This design was run with a modified .lib file in place of the original IHP SG13G2 PDK's. Gate delays, capacitances and power were changed (see the excerpt below), so these are not the results of the original IHP SG13G2. The PDK's .lef, .gds and wire RC files are unchanged.

--- config.mk ---
export PLATFORM = ihp-sg13g2
export DESIGN_NAME = cache_controller
export DESIGN_NICKNAME = d
export VERILOG_FILES = /design/src/rtl/cache_controller.sv
export SDC_FILE = /design/constraint.sdc
export NUM_CORES = 1
export LEC_CHECK = 0
export CORE_MARGIN = 20
export CORE_UTILIZATION = 26
export CTS_CLUSTER_DIAMETER = 50
export DETAILED_ROUTE_END_ITERATION = 10
export DONT_BUFFER_PORTS = 1
export LIB_FILES = /design/modified/sg13g2_stdcell_typ_1p20V_25C.lib
export MAX_ROUTING_LAYER = Metal4
export PLACE_DENSITY = 0.46
export SLEW_MARGIN = 20
export SYNTH_ARGS = -nofsm -noshare
export SYNTH_HDL_FRONTEND = slang
export SYNTH_SLANG_ARGS = --single-unit
--- constraint.sdc ---
create_clock -name clk -period 5.6 [get_ports clk]
set_clock_uncertainty 0.2 [all_clocks]
set_input_delay 0.56 -clock clk [delete_from_list [all_inputs] [get_ports clk]]
set_output_delay 0.56 -clock clk [all_outputs]
set_load 0.1 [all_outputs]
--- src/rtl/cache_controller.sv ---
// Sequencer for the set-associative cache_memory array: tag lookup, read-miss refill, write-through stores.
// Define CACHE_CTRL_PLRU_EN for tree pseudo-LRU victims; the default is a per-set round-robin pointer.
module cache_controller #(
  parameter int ADDR_SIZE  = 32,
  parameter int NUM_SETS   = 16,
  parameter int NUM_WAYS   = 4,
  parameter int BLOCK_SIZE = 32,
  localparam int OFF = $clog2(BLOCK_SIZE/4),
  localparam int SET = $clog2(NUM_SETS),
  localparam int WAY = $clog2(NUM_WAYS),
  localparam int TAG = ADDR_SIZE - SET - OFF
) (
  input  logic                  clk,
  input  logic                  rst,
  input  logic                  req_valid,
  output logic                  req_ready,
  input  logic [ADDR_SIZE-1:0]  req_addr,
  input  logic                  req_we,
  input  logic [BLOCK_SIZE-1:0] req_wdata,
  output logic                  resp_valid,
  output logic [BLOCK_SIZE-1:0] resp_rdata,
  output logic                  mem_req_valid,
  input  logic                  mem_req_ready,
  output logic [ADDR_SIZE-1:0]  mem_addr,
  output logic                  mem_we,
  output logic [BLOCK_SIZE-1:0] mem_wdata,
  input  logic                  mem_resp_valid,
  input  logic [BLOCK_SIZE-1:0] mem_rdata,
  output logic [WAY-1:0]        cm_way,
  output logic [SET-1:0]        cm_set,
  output logic [TAG-1:0]        cm_tag,
  output logic                  cm_write_enable,
  output logic [BLOCK_SIZE-1:0] cm_write_data,
  input  logic [BLOCK_SIZE-1:0] cm_read_data,
  input  logic [NUM_WAYS-1:0]   cm_hits,
  input  logic [NUM_WAYS-1:0]   cm_valid_flags
);

  typedef enum logic [2:0] {IDLE, LOOKUP, MEM_REQ, MEM_WAIT, REFILL} state_t;
  state_t state, state_next;

  logic [ADDR_SIZE-1:0]  addr_lat;
  logic                  we_lat;
  logic [BLOCK_SIZE-1:0] wdata_lat;
  logic [BLOCK_SIZE-1:0] fill_lat;
  logic [SET-1:0]        set_idx;
  logic [WAY-1:0]        hit_way;
  logic [WAY-1:0]        policy_way;
  logic [WAY-1:0]        victim_way;
  logic                  hit;

  // Lowest set bit wins, so an illegal multi-hit still resolves deterministically.
  function automatic logic [WAY-1:0] onehot2bin(input logic [NUM_WAYS-1:0] v);
    logic [WAY-1:0] r;
    r = '0;
    for (int i = NUM_WAYS-1; i >= 0; i--) if (v[i]) r = WAY'(i);
    return r;
  endfunction

  assign set_idx   = addr_lat[OFF+SET-1:OFF];
  assign hit       = |cm_hits;
  assign hit_way   = onehot2bin(cm_hits);
  assign req_ready = (state == IDLE) && !rst;

  always_comb begin
    victim_way = policy_way;
    for (int i = NUM_WAYS-1; i >= 0; i--) if (!cm_valid_flags[i]) victim_way = WAY'(i);
  end

  always_ff @(posedge clk) begin
    if (rst) state <= IDLE;
    else     state <= state_next;
  end

  always_ff @(posedge clk) begin
    if (req_valid && req_ready) begin
      addr_lat  <= req_addr;
      we_lat    <= req_we;
      wdata_lat <= req_wdata;
    end
    if (state == MEM_WAIT && mem_resp_valid) fill_lat <= mem_rdata;
  end

  always_comb begin
    state_next      = state;
    resp_valid      = 1'b0;
    resp_rdata      = '0;
    mem_req_valid   = 1'b0;
    mem_addr        = '0;
    mem_we          = 1'b0;
    mem_wdata       = '0;
    cm_way          = '0;
    cm_set          = '0;
    cm_tag          = '0;
    cm_write_enable = 1'b0;
    cm_write_data   = '0;
    if (!rst) begin
      if (state != IDLE) begin
        cm_set = set_idx;
        cm_tag = addr_lat[ADDR_SIZE-1:OFF+SET];
      end
      unique case (state)
        IDLE: if (req_valid) state_next = LOOKUP;
        LOOKUP: begin
          cm_way = hit_way;
          if (we_lat) begin
            cm_write_enable = hit;
            cm_write_data   = wdata_lat;
            state_next      = MEM_REQ;
          end else if (hit) begin
            resp_valid = 1'b1;
            resp_rdata = cm_read_data;
            state_next = IDLE;
          end else begin
            state_next = MEM_REQ;
          end
        end
        MEM_REQ: begin
          mem_req_valid = 1'b1;
          mem_addr      = addr_lat;
          mem_we        = we_lat;
          mem_wdata     = we_lat ? wdata_lat : '0;
          if (mem_req_ready) state_next = MEM_WAIT;
        end
        MEM_WAIT: begin
          if (mem_resp_valid) begin
            if (we_lat) begin
              resp_valid = 1'b1;
              state_next = IDLE;
            end else begin
              state_next = REFILL;
            end
          end
        end
        REFILL: begin
          cm_way          = victim_way;
          cm_write_enable = 1'b1;
          cm_write_data   = fill_lat;
          resp_valid      = 1'b1;
          resp_rdata      = fill_lat;
          state_next      = IDLE;
        end
        default: state_next = IDLE;
      endcase
    end
  end

`ifdef CACHE_CTRL_PLRU_EN
  // Heap-ordered tree: node 1 is the root, children of n are 2n and 2n+1; bit 0 is unused.
  logic [NUM_WAYS-1:0] tree [NUM_SETS];

  function automatic logic [WAY-1:0] plru_victim(input logic [NUM_WAYS-1:0] t);
    logic [WAY-1:0] node;
    logic [WAY-1:0] way;
    node = WAY'(1);
    way  = '0;
    for (int l = WAY-1; l >= 0; l--) begin
      way[l] = t[node];
      node   = (node << 1) | WAY'(t[node]);
    end
    return way;
  endfunction

  function automatic logic [NUM_WAYS-1:0] plru_touch(input logic [NUM_WAYS-1:0] t,
                                                     input logic [WAY-1:0] w);
    logic [NUM_WAYS-1:0] r;
    logic [WAY-1:0]      node;
    r    = t;
    node = WAY'(1);
    for (int l = WAY-1; l >= 0; l--) begin
      r[node] = ~w[l];
      node    = (node << 1) | WAY'(w[l]);
    end
    return r;
  endfunction

  assign policy_way = plru_victim(tree[set_idx]);

  always_ff @(posedge clk) begin
    if (rst) begin
      for (int s = 0; s < NUM_SETS; s++) tree[s] <= '0;
    end else if (state == LOOKUP && !we_lat && hit) begin
      tree[set_idx] <= plru_touch(tree[set_idx], hit_way);
    end else if (state == REFILL) begin
      tree[set_idx] <= plru_touch(tree[set_idx], victim_way);
    end
  end
`else
  logic [WAY-1:0] ptr [NUM_SETS];

  assign policy_way = ptr[set_idx];

  always_ff @(posedge clk) begin
    if (rst) begin
      for (int s = 0; s < NUM_SETS; s++) ptr[s] <= '0;
    end else if (state == REFILL) begin
      ptr[set_idx] <= ptr[set_idx] + WAY'(1);
    end
  end
`endif

  a_single_hit: assert property (@(posedge clk) disable iff (rst)
    (state == LOOKUP) |-> $onehot0(cm_hits));

endmodule
--- ihp-sg13g2_excerpts/config.mk ---
# Excerpt of ihp-sg13g2/config.mk
# A value set with ?= is a default, which the design's own settings replace.
export DONT_USE_CELLS += \
sg13g2_lgcp_1 \
sg13g2_sighold \
sg13g2_slgcp_1 \
sg13g2_dfrbp_2
export IO_PLACER_V ?= Metal2
export IO_PLACER_H ?= Metal3
export MIN_ROUTING_LAYER    ?= Metal2
export MAX_ROUTING_LAYER    ?= Metal5
--- ihp-sg13g2_excerpts/tech.lef ---
# Excerpt of ihp-sg13g2/lef/sg13g2_tech.lef
LAYER Metal2
  TYPE ROUTING ;
  DIRECTION VERTICAL ;
  PITCH 0.48 ;
  WIDTH 0.20 ;
END Metal2
LAYER Metal3
  TYPE ROUTING ;
  DIRECTION HORIZONTAL ;
  PITCH 0.42 ;
  WIDTH 0.20 ;
END Metal3
LAYER Metal4
  TYPE ROUTING ;
  DIRECTION VERTICAL ;
  PITCH 0.48 ;
  WIDTH 0.20 ;
END Metal4
LAYER Metal5
  TYPE ROUTING ;
  DIRECTION HORIZONTAL ;
  PITCH 0.42 ;
  WIDTH 0.20 ;
END Metal5
# Excerpt of ihp-sg13g2/lef/sg13g2_stdcell.lef
SITE CoreSite
  CLASS CORE ;
  SIZE 0.48 BY 3.78 ;
END CoreSite
--- ihp-sg13g2_excerpts/setRC.tcl ---
# Excerpt of ihp-sg13g2/setRC.tcl
# Resistance in kohm and capacitance in pF, per um of wire. Final timing uses extracted values instead.
set_layer_rc -layer Metal2 -resistance 2.53519E-03 -capacitance 1.69121E-04
set_layer_rc -layer Metal3 -resistance 1.54329E-03 -capacitance 1.82832E-04
set_layer_rc -layer Metal4 -resistance 6.31424E-04 -capacitance 1.66454E-04
set_layer_rc -layer Metal5 -resistance 6.84051E-04 -capacitance 8.57431E-05
set_wire_rc -signal -resistance 2.07259E-03 -capacitance 1.73072E-04
set_wire_rc -clock -resistance 2.48603E-03 -capacitance 1.44812E-04
--- ihp-sg13g2_excerpts/modified/cells.lib ---
/* modified .lib (not the original values) */
/* An excerpt, not the whole library; the values are the modified ones that the flow read. It holds,
   for a selection of cell families, the type with the most total area after synthesis of the first
   run. Some cells of the worst setup path after synthesis of the first run are included. Delay
   tables are given for some arcs of that path, cut to the rows and columns near its slews and
   loads. The other tables are samples, cut to their first index points. Other cells, attributes and
   tables are omitted. */
/* /design/modified/sg13g2_stdcell_typ_1p20V_25C.lib (modified) */
library (sg13g2_stdcell_typ_1p20V_25C) {
  delay_model : table_lookup;
  capacitive_load_unit (1,pf);
  leakage_power_unit : "1pW";
  time_unit : "1ns";
  voltage_unit : "1V";
  input_threshold_pct_fall : 50;
  input_threshold_pct_rise : 50;
  nom_voltage : 1.2;
  output_threshold_pct_fall : 50;
  output_threshold_pct_rise : 50;
  slew_lower_threshold_pct_fall : 20;
  slew_lower_threshold_pct_rise : 20;
  slew_upper_threshold_pct_fall : 80;
  slew_upper_threshold_pct_rise : 80;
  power_lut_template (POWER_7x7ds1) {
    variable_1 : input_transition_time;
    variable_2 : total_output_net_capacitance;
  }
  lu_table_template (TIMING_DELAY_7x7ds1) {
    variable_1 : input_net_transition;
    variable_2 : total_output_net_capacitance;
  }
  power_lut_template (passive_POWER_7x1ds1) {
    variable_1 : input_transition_time;
  }
  cell (sg13g2_a22oi_1) {
    area : 10.8486;
    cell_leakage_power : 111.092;
    pin (Y) {
      direction : "output";
      function : "!((A1*A2)+(B1*B2))";
      timing () {
        related_pin : "A1";
        timing_sense : negative_unate;
        timing_type : combinational;
        cell_rise (TIMING_DELAY_7x7ds1) {
          index_1 ("0.0186, 0.0966, 0.174");
          index_2 ("0.001, 0.0234");
          values ( \
            "0.0508308, 0.174417", \
            "0.0771063, 0.205725", \
            "0.0927315, 0.231784" \
          );
        }
      }
    }
    pin (A1) {
      direction : "input";
      capacitance : 0.00431402;
    }
    pin (A2) {
      direction : "input";
      capacitance : 0.00430301;
    }
    pin (B1) {
      direction : "input";
      capacitance : 0.00422264;
    }
    pin (B2) {
      direction : "input";
      capacitance : 0.00419139;
    }
  }
  cell (sg13g2_and2_1) {
    area : 9.072;
    cell_leakage_power : 96.327;
    pin (X) {
      direction : "output";
      function : "(A*B)";
      timing () {
        related_pin : "B";
        timing_sense : positive_unate;
        timing_type : combinational;
        cell_rise (TIMING_DELAY_7x7ds1) {
          index_1 ("0.0186, 0.0966, 0.174");
          index_2 ("0.001, 0.0234, 0.039, 0.0648, 0.108");
          values ( \
            "0.0999188, 0.196987, 0.258449, 0.359427, 0.52812", \
            "0.143513, 0.241694, 0.303235, 0.404254, 0.573164", \
            "0.173233, 0.273103, 0.334724, 0.435928, 0.604591" \
          );
        }
      }
      internal_power () {
        related_pin : "B";
        rise_power (POWER_7x7ds1) {
          index_1 ("0.0186, 0.0966, 0.174");
          index_2 ("0.001, 0.0234");
          values ( \
            "0.00810521, 0.00852266", \
            "0.00784949, 0.00822319", \
            "0.00780291, 0.00811442" \
          );
        }
      }
    }
    pin (A) {
      direction : "input";
      capacitance : 0.00340703;
    }
    pin (B) {
      direction : "input";
      capacitance : 0.0033984;
    }
  }
  cell (sg13g2_buf_2) {
    area : 9.072;
    pin (X) {
      direction : "output";
      function : "A";
      timing () {
        related_pin : "A";
        timing_sense : positive_unate;
        timing_type : combinational;
        cell_rise (TIMING_DELAY_7x7ds1) {
          index_1 ("0.0966, 0.174");
          index_2 ("0.001, 0.0468, 0.078");
          values ( \
            "0.138392, 0.24379, 0.308491", \
            "0.174245, 0.281835, 0.346635" \
          );
        }
      }
    }
    pin (A) {
      direction : "input";
      capacitance : 0.00332646;
    }
  }
  cell (sg13g2_buf_4) {
    area : 14.5152;
    pin (X) {
      direction : "output";
      function : "A";
      timing () {
        related_pin : "A";
        timing_sense : positive_unate;
        timing_type : combinational;
        cell_fall (TIMING_DELAY_7x7ds1) {
          index_1 ("0.0186, 0.0966, 0.174");
          index_2 ("0.001, 0.0936, 0.156");
          values ( \
            "0.092418, 0.187436, 0.239847", \
            "0.147771, 0.244281, 0.296925", \
            "0.184297, 0.283895, 0.336491" \
          );
        }
      }
    }
    pin (A) {
      direction : "input";
      capacitance : 0.00470173;
    }
  }
  cell (sg13g2_buf_8) {
    area : 23.5872;
    cell_leakage_power : 284.003;
    pin (X) {
      direction : "output";
      function : "A";
    }
    pin (A) {
      direction : "input";
      capacitance : 0.0108785;
    }
  }
  cell (sg13g2_dfrbpq_1) {
    area : 48.9888;
    cell_leakage_power : 357.361;
    pin (Q) {
      direction : "output";
      function : "IQ";
      timing () {
        related_pin : "CLK";
        timing_sense : non_unate;
        timing_type : rising_edge;
        cell_rise (TIMING_DELAY_7x7ds1) {
          index_1 ("0.0186, 0.0966, 0.174");
          index_2 ("0.001, 0.0234");
          values ( \
            "0.181322, 0.257005", \
            "0.224904, 0.301254", \
            "0.25468, 0.33089" \
          );
        }
      }
    }
    pin (CLK) {
      direction : "input";
      capacitance : 0.0026312;
      internal_power () {
        rise_power (passive_POWER_7x1ds1) {
          index_1 ("0.0186, 0.0966, 0.174");
          values ( \
            "0.0117096, 0.0113001, 0.0113281" \
          );
        }
      }
    }
    pin (D) {
      direction : "input";
      capacitance : 0.00134864;
    }
    pin (RESET_B) {
      direction : "input";
      capacitance : 0.00483233;
    }
    ff (IQ,IQN) {
      clear : "RESET_B'";
      clocked_on : "CLK";
      next_state : "D";
    }
  }
  cell (sg13g2_inv_1) {
    area : 5.4432;
    cell_leakage_power : 37.8019;
    pin (Y) {
      direction : "output";
      function : "!(A)";
      timing () {
        related_pin : "A";
        timing_sense : negative_unate;
        timing_type : combinational;
        cell_rise (TIMING_DELAY_7x7ds1) {
          index_1 ("0.0186, 0.0966, 0.174");
          index_2 ("0.001, 0.0234, 0.039");
          values ( \
            "0.0160405, 0.0662196, 0.0999469", \
            "0.0310701, 0.0993556, 0.134427", \
            "0.0385783, 0.125603, 0.164765" \
          );
        }
      }
    }
    pin (A) {
      direction : "input";
      capacitance : 0.00395708;
    }
  }
  cell (sg13g2_mux2_1) {
    area : 18.144;
    cell_leakage_power : 206.925;
    pin (X) {
      direction : "output";
      function : "(!S*A0)+(S*A1)";
      timing () {
        related_pin : "A0";
        timing_sense : positive_unate;
        timing_type : combinational;
        cell_rise (TIMING_DELAY_7x7ds1) {
          index_1 ("0.0186, 0.0966, 0.174");
          index_2 ("0.001, 0.0234, 0.039");
          values ( \
            "0.0894269, 0.169364, 0.21961", \
            "0.129626, 0.209939, 0.260294", \
            "0.156981, 0.238305, 0.288822" \
          );
        }
      }
      internal_power () {
        related_pin : "S";
        rise_power (POWER_7x7ds1) {
          index_1 ("0.0186, 0.0966, 0.174");
          index_2 ("0.001, 0.0234");
          values ( \
            "0.0146136, 0.0152264", \
            "0.0144665, 0.0150482", \
            "0.0144163, 0.014884" \
          );
        }
      }
    }
    pin (A0) {
      direction : "input";
      capacitance : 0.00272494;
    }
    pin (A1) {
      direction : "input";
      capacitance : 0.00282692;
    }
    pin (S) {
      direction : "input";
      capacitance : 0.0049493;
    }
  }
  cell (sg13g2_nand3_1) {
    area : 9.072;
    cell_leakage_power : 42.7206;
    pin (Y) {
      direction : "output";
      function : "!(A*B*C)";
      timing () {
        related_pin : "A";
        timing_sense : negative_unate;
        timing_type : combinational;
        cell_rise (TIMING_DELAY_7x7ds1) {
          index_1 ("0.0186, 0.0966, 0.174");
          index_2 ("0.001, 0.0234, 0.039");
          values ( \
            "0.0363784, 0.12693, 0.188329", \
            "0.0699978, 0.187963, 0.251336", \
            "0.0866803, 0.236463, 0.307139" \
          );
        }
      }
    }
    pin (A) {
      direction : "input";
      capacitance : 0.00293737;
    }
    pin (B) {
      direction : "input";
      capacitance : 0.00306968;
    }
    pin (C) {
      direction : "input";
      capacitance : 0.00303875;
    }
  }
  cell (sg13g2_nor2_1) {
    area : 7.2576;
    cell_leakage_power : 43.1202;
    pin (Y) {
      direction : "output";
      function : "!(A+B)";
    }
    pin (A) {
      direction : "input";
      capacitance : 0.00285824;
    }
    pin (B) {
      direction : "input";
      capacitance : 0.00274392;
    }
  }
  cell (sg13g2_nor4_2) {
    area : 21.7728;
    pin (Y) {
      direction : "output";
      function : "!(A+B+C+D)";
      timing () {
        related_pin : "D";
        timing_sense : negative_unate;
        timing_type : combinational;
        cell_rise (TIMING_DELAY_7x7ds1) {
          index_1 ("0.0186, 0.0966");
          index_2 ("0.001, 0.0468");
          values ( \
            "0.0672472, 0.367107", \
            "0.0934602, 0.394773" \
          );
        }
      }
    }
    pin (A) {
      direction : "input";
      capacitance : 0.00541335;
    }
    pin (B) {
      direction : "input";
      capacitance : 0.00537413;
    }
    pin (C) {
      direction : "input";
      capacitance : 0.00533174;
    }
    pin (D) {
      direction : "input";
      capacitance : 0.00520193;
    }
  }
  cell (sg13g2_o21ai_1) {
    area : 9.072;
    cell_leakage_power : 50.656;
    pin (Y) {
      direction : "output";
      function : "!((A1+A2)*B1)";
      timing () {
        related_pin : "A1";
        timing_sense : negative_unate;
        timing_type : combinational;
        cell_rise (TIMING_DELAY_7x7ds1) {
          index_1 ("0.0186, 0.0966, 0.174");
          index_2 ("0.001, 0.0234, 0.039");
          values ( \
            "0.0574837, 0.192319, 0.284646", \
            "0.0819995, 0.220188, 0.312758", \
            "0.0979402, 0.244038, 0.336947" \
          );
        }
      }
    }
    pin (A1) {
      direction : "input";
      capacitance : 0.00337155;
    }
    pin (A2) {
      direction : "input";
      capacitance : 0.0033406;
    }
    pin (B1) {
      direction : "input";
      capacitance : 0.00320963;
    }
  }
  cell (sg13g2_or2_1) {
    area : 9.072;
    cell_leakage_power : 54.0006;
    pin (X) {
      direction : "output";
      function : "(A+B)";
      timing () {
        related_pin : "A";
        timing_sense : positive_unate;
        timing_type : combinational;
        cell_rise (TIMING_DELAY_7x7ds1) {
          index_1 ("0.0186, 0.0966");
          index_2 ("0.001, 0.0234");
          values ( \
            "0.0732767, 0.159043", \
            "0.12159, 0.208036" \
          );
        }
      }
    }
    pin (A) {
      direction : "input";
      capacitance : 0.00234531;
    }
    pin (B) {
      direction : "input";
      capacitance : 0.00218226;
    }
  }
  cell (sg13g2_tiehi) {
    area : 7.2576;
    cell_leakage_power : 22.6458;
    pin (L_HI) {
      direction : "output";
      function : "1";
    }
  }
  cell (sg13g2_xnor2_1) {
    area : 14.5152;
    cell_leakage_power : 134.389;
    pin (Y) {
      direction : "output";
      function : "!(A^B)";
      timing () {
        related_pin : "A";
        timing_sense : non_unate;
        timing_type : combinational;
        cell_rise (TIMING_DELAY_7x7ds1) {
          index_1 ("0.0186, 0.0966");
          index_2 ("0.001, 0.0234");
          values ( \
            "0.0750666, 0.257253", \
            "0.113074, 0.301645" \
          );
        }
      }
    }
    pin (A) {
      direction : "input";
      capacitance : 0.0059591;
    }
    pin (B) {
      direction : "input";
      capacitance : 0.00539361;
    }
  }
}
(results with the modified .lib)
# ---- Yosys cells after proc, flatten, opt, wreduce, memory -nomap -nowiden
# Memory sizes are Yosys's and may differ from the RTL's. A register that Yosys moved wholly into a read port is not among the register bits.
# Index checks and enable logic that the tools add are counted.
dict set report totals {
  regBits 100
  ramBits 32
  in_bits 142
  out_inout_bits 164
  word_cells 77
  mem_count 1
}
# memory words width rd rd_ports_with_merged_regs write_ports line_no
set memory_table {}
lappend memory_table {ptr 16 2 1 1 16 189} ;# logic [WAY-1:0] ptr [NUM_SETS];
dict set report op_classes {
  n_addsub 1
  n_eq_ne 7
  n_mux 54
  n_reduce_logical 9
}
# cell n
set ops {}
lappend ops {{2-to-1 mux 32 bit} 9}
lappend ops {{one-hot mux 32 bit (2 select lines)} 2}
lappend ops {{2-to-1 mux 25 bit} 2}
lappend ops {{2-to-1 mux 2 bit} 12}
lappend ops {{2-to-1 mux 1 bit} 17}
lappend ops {{2-to-1 mux 4 bit} 4}
lappend ops {{2-to-1 mux 3 bit} 4}
lappend ops {{one-hot mux 3 bit (4 select lines)} 1}
lappend ops {{equality test 3 x 2 -> 1 bit (second input constant)} 2}
lappend ops {{inequality test 2 bit (second input constant)} 3}
lappend ops {{one-hot mux 2 bit (2 select lines)} 1}
lappend ops {{OR reduction 4 bit} 1}
lappend ops {{equality test 3 x 1 -> 1 bit (second input constant)} 1}
lappend ops {{equality test 3 bit (second input constant)} 1}
lappend ops {{logical AND 1 bit} 3}
lappend ops {{logical NOT 3 bit} 1}
lappend ops {{one-hot mux 1 bit (3 select lines)} 1}
lappend ops {{AND reduction 3 bit} 1}
lappend ops {{nonzero test 3 bit} 1}
lappend ops {{adder 2 x 1 -> 2 bit (second input constant)} 1}
lappend ops {{one-hot mux 1 bit (2 select lines)} 1}
lappend ops {{OR reduction 2 bit} 1}
lappend ops {{logical NOT 1 bit} 1}

# ---- Depth between registers and ports, before layout
# Gate-level depths: netlist of the first run.
dict set report logic_depth {
  depth_word 6
  ltp_mapped 8
  mapped_depth_nobuf 5
}

# ---- Least setup slack after synthesis of the first run
# OpenSTA, ideal clock, no wires.
dict set report synth_path {
  path_kind {input-to-output}
  start {in rst}
  end {out mem_wdata[10]}
  arrival_time_ps 2034
  required_ps 4840
  path_slack_ps 2806
  path_stages 7
  n_path_buf 4
  cell_sequence {buf_4 -> nor4_2 -> buf_2 -> and2_1 -> buf_8 -> buf_8 -> and2_1}
}
dict set report synth_between {
  elab_chain_len 1
}
# element line_no
set synth_lines {}
lappend synth_lines {{start, declared} 14} ;# input logic rst,
lappend synth_lines {{2-to-1 mux 32 bit} 97} ;# if (!rst) begin
lappend synth_lines {{end, declared} 26} ;# output logic [BLOCK_SIZE-1:0] mem_wdata,
# Every way passes these cells.

# ---- Final worst setup path of the first run
dict set report layout_path {
  start {reg state[2]}
  end {out mem_addr[21]}
}
dict set report layout_between {
  elab_chain_len 3
}
# element line_no
set layout_lines {}
lappend layout_lines {{start, declared} 40} ;# state_t state, state_next;
lappend layout_lines {{start signal, assigned} 72} ;# else state <= state_next;
lappend layout_lines {{equality test 3 x 2 -> 1 bit} 102} ;# unique case (state)
lappend layout_lines {{2-to-1 mux 32 bit} 102}
lappend layout_lines {{2-to-1 mux 32 bit} 97}
lappend layout_lines {{end, declared} 24} ;# output logic [ADDR_SIZE-1:0] mem_addr,
# Every way passes these cells.

# ---- Use of the excerpt's cells after synthesis of the first run
# cell_type n area_um2
set synth_cell_usage {}
lappend synth_cell_usage {dfrbpq_1 136 6662.5}
lappend synth_cell_usage {mux2_1 118 2141.0}
lappend synth_cell_usage {and2_1 95 861.8}
lappend synth_cell_usage {a22oi_1 65 705.2}
lappend synth_cell_usage {nor2_1 71 515.3}
lappend synth_cell_usage {buf_8 17 401.0}
lappend synth_cell_usage {buf_2 18 163.3}
lappend synth_cell_usage {o21ai_1 18 163.3}
lappend synth_cell_usage {nand3_1 17 154.2}
lappend synth_cell_usage {buf_4 10 145.2}
lappend synth_cell_usage {inv_1 15 81.6}
lappend synth_cell_usage {nor4_2 3 65.3}
lappend synth_cell_usage {xnor2_1 2 29.0}
lappend synth_cell_usage {or2_1 3 27.2}
lappend synth_cell_usage {tiehi 1 7.3}
lappend synth_cell_usage {{types not in the excerpt (16)} 89 1139.4}
lappend synth_cell_usage {{all cells} 678 13262.6}

# ---- Worst setup path after synthesis of the first run, arc by arc
# OpenSTA, ideal clock, no wires.
dict set report synth_launch {
  path_kind {input-to-output}
  input_arrival_ns 0.5600
}
# cell_type arc edge_in_out in_slew_ns output_load_pF arc_delay_ns t_out_ns
set synth_path_arcs {}
lappend synth_path_arcs {buf_4 A->X fall->fall 0.0000 0.0315 0.1104 0.6704}
lappend synth_path_arcs {nor4_2 D->Y fall->rise 0.0563 0.0034 0.0956 0.7660}
lappend synth_path_arcs {buf_2 A->X rise->rise 0.1028 0.0240 0.1943 0.9603}
lappend synth_path_arcs {and2_1 B->X rise->rise 0.0918 0.0111 0.1849 1.1452}
lappend synth_path_arcs {buf_8 A->X rise->rise 0.0837 0.0436 0.1544 1.2996}
lappend synth_path_arcs {buf_8 A->X rise->rise 0.0556 0.1312 0.1852 1.4848}
lappend synth_path_arcs {and2_1 B->X rise->rise 0.1156 0.1000 0.5496 2.0344}
dict set report synth_capture {
  arrival_time_ns 2.0344
  required_ns 4.8400
  path_slack_ns 2.8056
}

(results with the modified .lib)
==> flow_metrics.tcl, run 1 <==
set metrics [dict create \
    path_buf_inv 5 \
    cts.sinks 136 \
    max_cap_violations 0 \
    setup_slack_ps 970 \
    combPwrFrac 0.127 \
    startpoint_type "flip-flop" \
    ant_nets 0 \
    cp_top_family "buffers and inverters" \
    vias 5658 \
    num-fill-cells 3224 \
    slowest_stage "buf_1" \
    drc_errors 0 \
    finalHoldViolCount 0 \
    seqPwrFrac 0.422 \
    clk_latency_ps 640 \
    ys_warn_count 1 \
    drv_fanout 1 \
    wl_metal2_um 17200 \
    syn_to_final_growth_pct 28.4 \
    grt_overflow 0 \
    fin_util 0.338 \
    vdd_ir_drop_max_mv 2.02 \
    port_buffers 0 \
    grt_use_total 0.0892 \
    synth_top_area_cell "dfrbpq_1" \
    p_per_area_mw_per_mm2 244 \
    cts_tree "done" \
    wl_metal4_um 556 \
    fp.dieW_um 266 \
    synthTopCellsByArea "dfrbpq_1 (50%), mux2_1 (16%), and2_1 (6.5%)" \
    fp.dieH_um 266 \
    io_pins 306 \
    grt_setup_unrepaired "no" \
    path_cells "buf_1 > nor4_2 > buf_1 > buf_1 > buf_1 > buf_1 > and2_1" \
    drt_iter0_drc 269 \
    netlist_instances 678 \
    dieArea_mm2 0.0707 \
    well_tap_count 0 \
    wl_metal3_um 17600 \
    synth_top_area_frac 0.502 \
    p_sw_uw 761 \
    fin_cells 974 \
    wire_per_inst_um 36.3 \
    drv_slew 0 \
    crit_top_cell "buf_1" \
    synth_xor_area_frac 0.00219 \
    fin_setup_tns_ps 0 \
    clockRootBuffer "buf_8" \
    start_util 0.264 \
    numPlacedInstances 813 \
    violations "fanout limit" \
    rows 59 \
    cts_resized 0 \
    fp.coreArea_mm2 0.0503 \
    synthesis.area_mm2 0.0133 \
    clockBufferDepth 3 \
    n_antenna_cell 0 \
    required_ps 4840 \
    synth_comb_area_leader "multiplexers" \
    crit_fanout 8 \
    cts_made_buffers 49 \
    globalplace.congestion 0.782 \
    syn_area_per_cell_um2 19.6 \
    layout_common_cells "dfrbpq_1 (136), tiehi (136), mux2_1 (118), dlygate4sd3_1 (102), and2_1 (95)" \
    cp-end-kind "output pin" \
    dp_slack_ps 1600 \
    tightest_slew_ps 1500 \
    viasPerCell 5.81 \
    synth-simple-area-share 0.165 \
    grt_pass1_wl_um 49900 \
    muxShareOfSynthArea 0.189 \
    clkSlewWorstSetupHoldPaths_ps 40 \
    dp_hpwl_um 27200 \
    fin_crit_sh 0.827 \
    max_freq_mhz 216 \
    yosys_register_bits 136 \
    slowest_delay_ps 750 \
    setup_violations 0 \
    p_int_uw 3390 \
    nNetsFinal 1110 \
    slew_headroom 0.401 \
    min_path_type "primary input to flip-flop" \
    synth_compound_area_frac 0.0696 \
    status "complete, but fails checks" \
    grt_max_degree 76 \
    grt_pass1_vias 6138 \
    layout-drive-gt1-share 0.0565 \
    antenna_found_initial 0 \
    synth_cell_type_count 31 \
    swShare 0.183 \
    htree_levels 5 \
    worstSetupPathType "flip-flop to output pin" \
    detail_route.first_pass.iterations 4 \
    routed_wl_um 35400 \
    seq_area_frac_synth 0.502 \
    cts_setup_buffers 0 \
    leakage_uw 0.901 \
    arrival_ps 3870 \
    clkPwrFrac 0.451 \
    min_period_ps 4630 \
]
registers in the layout (all words and copies together) (netlist names), named ones only:
| register | count |
|---|---|
| addr_lat | 32 |
| fill_lat | 32 |
| ptr | 32 |
| state | 3 |
| wdata_lat | 32 |
| we_lat | 1 |
worst reg2reg max path: cells and delay by family (launching register included):
kind                   cells  stage delay [ps]
buffers and inverters      2              810
DFF                        1              300
muxes                      1              230
and+or+nand+nor            3             1510
path summary, 6_finish.rpt:
kind	start	endpoint	slack, ps	cells past startpoint
max	state[2]	mem_addr[21]	970	7
min	req_valid	wdata_lat[17]	100	2
max reg2reg	state[1]	wdata_lat[18]	2410	6
min reg2reg	ptr[7][1]	ptr[7][1]	150	2
cell usage after synthesis:
cell type	n
a21oi_1	6
buf_8	17
buf_16	2
and4_1	1
nor3_1	9
nand3_1	17
nand4_1	3
mux2_1	118
nor4_2	3
nand2_2	1
nor2b_1	21
nor4_1	1
buf_4	10
xnor2_1	2
nand2_1	13
nand2b_1	9
or2_1	3
and2_1	95
nor2_1	71
or3_1	1
mux4_1	9
mux2_2	1
a22oi_1	65
and3_1	1
dfrbpq_1	136
buf_1	10
inv_1	15
o21ai_1	18
tiehi	1
nor3_2	1
buf_2	18
power by group through the flow:
stage | clock network, uW | registers (uW) | logic [uW]
floorplan | 0 | 1710 | 455
global placement | 0 | 1770 | 450
detailed placement | 0 | 1770 | 450
CTS | 1910 | 1750 | 527
global route | 1960 | 1770 | 555
finish | 1870 | 1750 | 528
per-stage QoR:
stage          power, uW  hold WS, ps  area, um^2
3_3_place_gp        2220          134       13800
3_5_place_dp        2220          140       13800
6_report            4150         96.2       17000
2_1_floorplan       2160          119       14200
5_1_grt             4290         71.5       17000
4_1_cts             4190        0.470       17000
layer usage:
layer,up-vias,share of wire,track usage
Metal3,95,0.50,0.115
Metal4,0,0.016,0
Metal2,2640,0.49,0.146
Metal5,-,0,-
Metal1,2923,-,-
logic make-up after synthesis:
kind of cell | Yosys count
and+or+nand+nor | 250
DFF | 136
muxes | 128
AOI/OAI and AO/OA | 89
buffers and inverters | 72
xor gates and xnor gates | 2
other | 1
repair_timing:
item                                    in CTS  in global routing
hold endpoints to repair                   120                  1
hold buffers                               101                  1
endpoints found under the setup margin       0                  0
layout make-up:
class / count / area [um^2] / area share
multi-input combinational: 469 / 5640 / 0.331
timing repair buffer: 161 / 2090 / 0.123
tie: 136 / 987 / 0.0580
clock buffer: 57 / 1560 / 0.0917
inverter: 15 / 81.6 / 0.00479
sequential: 136 / 6660 / 0.391
Note: power is estimated with default switching activity, not from simulation.
==> run 2: changes to the inputs <==
- ABC_AREA: default -> 1
- clock period: 5.6 -> 4.3 ns (I/O delays scaled with it)
(results with the modified .lib)
==> run 2 against run 1 <==
Net effect:
- routed wire length up 8.2%
- sequential share of layout area is 4.4 points lower
- power up 57%
- clock-buffer cell count did not move
- sequential power is 47% higher
- via count grew 22%
- highest routed layer unchanged
- utilization is 5.1 points higher
- worst setup slack worse by 450 ps
- register-to-register slack lost 960 ps
- combinational power rose to 2.9 times the previous value
- largest cell class unchanged
- the run still ends with fanout limit unresolved
==> flow_metrics.tcl, run 2 <==
set metrics [dict create \
    max_freq_mhz 265 \
    final_common_cell "nor2_1" \
    max_cap_violations 0 \
    drc_errors 0 \
    wire_per_inst_um 29.3 \
    clkSlewWorstSetupHoldPaths_ps 40 \
    design_power_total_uw 6540 \
    synth_top_area_cell "dfrbpq_1" \
    syn_area_per_cell_um2 15.6 \
    postPlaceCellArea_mm2 0.0160 \
    yosys_register_bits 136 \
    grt_use_total 0.0981 \
    vias 6922 \
    clockRootBuffer "buf_8" \
    violations "fanout limit" \
    grt_max_degree 75 \
    cts_made_buffers 49 \
    ant_nets 0 \
    netlist_instances 847 \
    crit_start "state[2]" \
    vdd_ir_drop_max_mv 3.40 \
    start_util 0.267 \
    fp.coreArea_mm2 0.0494 \
    antenna_found_initial 0 \
    cp-end-kind "output pin" \
    ys_warn_count 1 \
    clk_latency_ps 640 \
    rows 58 \
    dp_slack_ps 1130 \
    required_ps 3670 \
    well_tap_count 0 \
    drv_fanout 1 \
    htree_levels 5 \
    port_buffers 0 \
    leakage_uw 0.827 \
    viasPerCell 5.30 \
    slowest_delay_ps 420 \
    dieArea_mm2 0.0704 \
    drv_slew 0 \
    io_pins 306 \
    slowest_stage "buf_1" \
    globalplace.congestion 0.746 \
    synth_cell_type_count 23 \
    min_path_type "primary input to flip-flop" \
    r2r_start "state[2]" \
    fin_crit_sh 0.879 \
    netlist_top_cells_count "nor2_1 (168), dfrbpq_1 (136), inv_1 (112)" \
    cts_setup_buffers 0 \
    crit_fanout 8 \
    synth-main-ff-cell "dfrbpq_1" \
    path_cells "nand2b_1 > nor2_1 > inv_1 > nor2_1 > buf_1 > buf_1 > buf_1 > a22oi_1 > nor2_1 > buf_2" \
    setup_slack_ps 521 \
    setup_violations 0 \
    grt_pass1_wl_um 55600 \
    status "complete, but fails checks" \
    drt_iter0_drc 264 \
    synthesis.area_mm2 0.0132 \
    grt_pass1_vias 7330 \
    holdCritStartpoint "rst" \
    grt_overflow 0 \
    finalHoldViolCount 0 \
    seq_area_frac_synth 0.505 \
    stdcell_area_mm2 0.0192 \
    worstSetupPathType "flip-flop to output pin" \
    syn_to_final_growth_pct 45.6 \
    cts.sinks 136 \
    cts_tree "done" \
    fp.dieH_um 265 \
    tightest_slew_ps 1020 \
    synth_top_area_frac 0.505 \
    n_antenna_cell 0 \
    layout_common_cells "nor2_1 (168), dfrbpq_1 (136), tiehi (136), buf_1 (118), inv_1 (112)" \
    min_period_ps 3780 \
    synth_most_common_cell "nor2_1" \
    arrival_ps 3150 \
    synthTopCellsByArea "dfrbpq_1 (50%), nor2_1 (9.2%), mux2_1 (9.2%)" \
    p_per_area_mw_per_mm2 340 \
    clockBufferDepth 3 \
    layout-drive-gt1-share 0.125 \
    fp.dieW_um 265 \
    nNetsFinal 1441 \
    startpoint_type "flip-flop" \
    dp_hpwl_um 29700 \
    fin_setup_tns_ps 0 \
    grt_setup_unrepaired "no" \
    routed_wl_um 38300 \
    detail_route.first_pass.iterations 4 \
    slew_headroom 0.593 \
]
[run 2: where the power goes]
group | internal, uW | total (uW) | switching [uW]
registers | 2360 | 2570 | 207
clock network | 1920 | 2450 | 523
logic | 680 | 1520 | 841
total | 4970 | 6540 | 1570
[run 2: worst paths after layout]
check / end / slack (ps) / depth (start not counted)
hold / removal: ptr[0][0] / 0.3 / 7
setup reg to reg: addr_lat[11] / 1450 / 8
hold reg to reg: state[2] / 130 / 1
setup / recovery: resp_rdata[14] / 520 / 10
[run 2: cell families (layout without fill, tap and decap cells)]
logic type,after synthesis,in the layout,share of synthesized area
compound gates,163,163,0.122
xor+xnor,1,1,0.00110
buf+inv,172,495,0.0898
flops,136,136,0.505
mux,67,67,0.0921
other cells,1,136,0.000550
simple gates,307,307,0.189
[run 2: cell type report]
type | instances | area (um^2)
fillers | 3133 | 30100
repair buffers | 325 | 4040
clock buffers | 57 | 1560
tie cells | 136 | 987
inverters | 113 | 617
multi-input cells | 538 | 5340
flip-flops and latches | 136 | 6660
[run 2: timing repair]
action                     in CTS  in global routing
setup endpoints to repair       0                  0
hold endpoints to repair      116                  0
gates resized for setup         0                  0
hold buffers                  103                  0
[run 2: through the flow]
stage / hold slack, ps / utilization / std cells
CTS: 36.4 / 0.389 / 1304
detailed placement: 121 / 0.323 / 1144
floorplan: 95.7 / - / 982
finish: 0.271 / 0.389 / 1305
global placement: 115 / 0.323 / 1143
global route: 88.0 / 0.389 / 1305
[run 2: critical path, delay by kind of cell (launching register included)]
family	cells	cell delay (ps)
compound gates	1	80
buf+inv	5	1520
flops	1	220
simple gates	4	670
[run 2: layer usage]
layer,up-vias,wire [um],global-route usage
Metal1,3662,-,-
Metal2,3145,19000,0.163
Metal3,115,18100,0.121
Metal4,0,1090,0.00333
Metal5,-,0,-
==> run 3: changes to the inputs <==
- CORE_ASPECT_RATIO: default -> 0.8
(results with the modified .lib)
==> run 3 against run 2 <==
Net effect:
- worst setup slack worse by 11 ps
- clock-buffer cell count is the same
- flip-flop and latch count is the same
- hold slack gained 14 ps
- sequential power is essentially flat
- register-to-register slack improved by 180 ps
- critical path depth stayed put
- the flow still finishes with violations (fanout limit)
- highest routed layer unchanged
- first-iteration DRC count rose by 7.6%
- non-clock buffer count fell by 21
- maximum frequency down 0.29%
==> flow_metrics.tcl, run 3 (synthesis gave the netlist of run 2 again) <==
set metrics [dict create \
    cts.sinks 136 \
    nNetsFinal 1420 \
    min_path_type "primary input to flip-flop" \
    finalHoldViolCount 0 \
    holdCritStartpoint "mem_resp_valid" \
    antenna_found_initial 0 \
    crit_fanout 8 \
    required_ps 3670 \
    wire_per_inst_um 30.5 \
    clockBufferDepth 3 \
    p_per_area_mw_per_mm2 345 \
    dp_slack_ps 1100 \
    vdd_ir_drop_max_mv 4.52 \
    drv_slew 0 \
    final_common_cell "nor2_1" \
    n_antenna_cell 0 \
    cts_resized 0 \
    violations "fanout limit" \
    setup_violations 0 \
    well_tap_count 0 \
    htree_levels 5 \
    leakage_uw 0.836 \
    drv_fanout 1 \
    clkSlewWorstSetupHoldPaths_ps 50 \
    rrSetupSlack_ps 1630 \
    grt_pass1_vias 7357 \
    clockRootBuffer "buf_8" \
    globalplace.congestion 0.780 \
    grt_use_total 0.0994 \
    reg2regPathDepth 7 \
    max_cap_violations 0 \
    start_util 0.267 \
    dieArea_mm2 0.0705 \
    dp_hpwl_um 30800 \
    grt_pass1_wl_um 56200 \
    setup_slack_ps 510 \
    fp.dieH_um 242 \
    layout_common_cells "nor2_1 (168), buf_1 (137), dfrbpq_1 (136), tiehi (136), inv_1 (112)" \
    startpoint_type "flip-flop" \
    fp.dieW_um 292 \
    syn_to_final_growth_pct 43.2 \
    cts_tree "done" \
    status "complete, but fails checks" \
    drc_errors 0 \
    tightest_slew_ps 993 \
    ant_nets 0 \
    hold_depth 2 \
    slew_headroom 0.604 \
    routed_wl_um 39200 \
    detail_route.first_pass.iterations 5 \
    grt_max_degree 74 \
    drt_iter0_drc 284 \
    fin_crit_sh 0.881 \
    hold_buffers 102 \
    fp.coreArea_mm2 0.0494 \
    r2r_start "state[2]" \
    min_period_ps 3790 \
    fin_setup_tns_ps 0 \
    grt_overflow 0 \
    cts_setup_buffers 0 \
    vias 6811 \
    cts_made_buffers 49 \
    viasPerCell 5.30 \
    arrival_ps 3160 \
    grt_setup_unrepaired "no" \
    crit_start "state[2]" \
    clk_latency_ps 650 \
    max_freq_mhz 264 \
    cp-end-kind "output pin" \
    port_buffers 0 \
    io_pins 306 \
    layout-drive-gt1-share 0.0966 \
    worstSetupPathType "flip-flop to output pin" \
    rows 52 \
]
run 3: changes by cell type in the layout (fill, tap and decap cells not counted), sizes merged:
cell,delta
buf,-20
dlygate4sd3,-1
run 3: critical path, cell delays in order, from the launching register on:
cell and delay (ps):
dfrbpq_1 220, nand2b_1 140, nor2_1 110, inv_1 100
nor2_1 500, buf_1 330, buf_1 330, buf_1 250
a22oi_1 80, nor2_1 90, buf_2 350
run 3: final timing paths:
kind	to
min reg2reg	state[2]
max reg2reg	wdata_lat[1]
max	cm_write_data[7]
min	fill_lat[21]
run 3: power by group:
| group | internal, uW | switching [uW] |
|---|---|---|
| registers | 2360 | 209 |
| clock network | 1920 | 527 |
| logic | 650 | 841 |
| total | 4940 | 1580 |
run 3: per-stage QoR:
step           hold slack (ps)  utilization  cell area (um^2)  total power [uW]  cells
2_1_floorplan             95.7            -             14200              3730    982
3_3_place_gp               107        0.317             15700              3990   1123
3_5_place_dp               116        0.317             15700              3990   1123
4_1_cts                   34.3        0.382             18900              6560   1282
5_1_grt                   35.4        0.382             18900              6760   1284
6_report                  14.1        0.382             18900              6520   1284
run 3: layout make-up:
class / instances / area [um^2]
inverter: 113 / 617
timing repair buffer: 304 / 3730
clock buffer: 57 / 1560
tie: 136 / 987
sequential: 136 / 6660
fill: 3135 / 30500
multi-input combinational: 538 / 5340
run 3: layer usage:
| layer | up-vias | GRT usage | routed length, um | part of all wire |
|---|---|---|---|---|
| Metal1 | 3618 | - | - | - |
| Metal2 | 3131 | 0.158 | 18900 | 0.48 |
| Metal4 | 0 | 0 | 497 | 0.013 |
| Metal5 | - | - | 0 | 0 |
| Metal3 | 62 | 0.131 | 19800 | 0.50 |
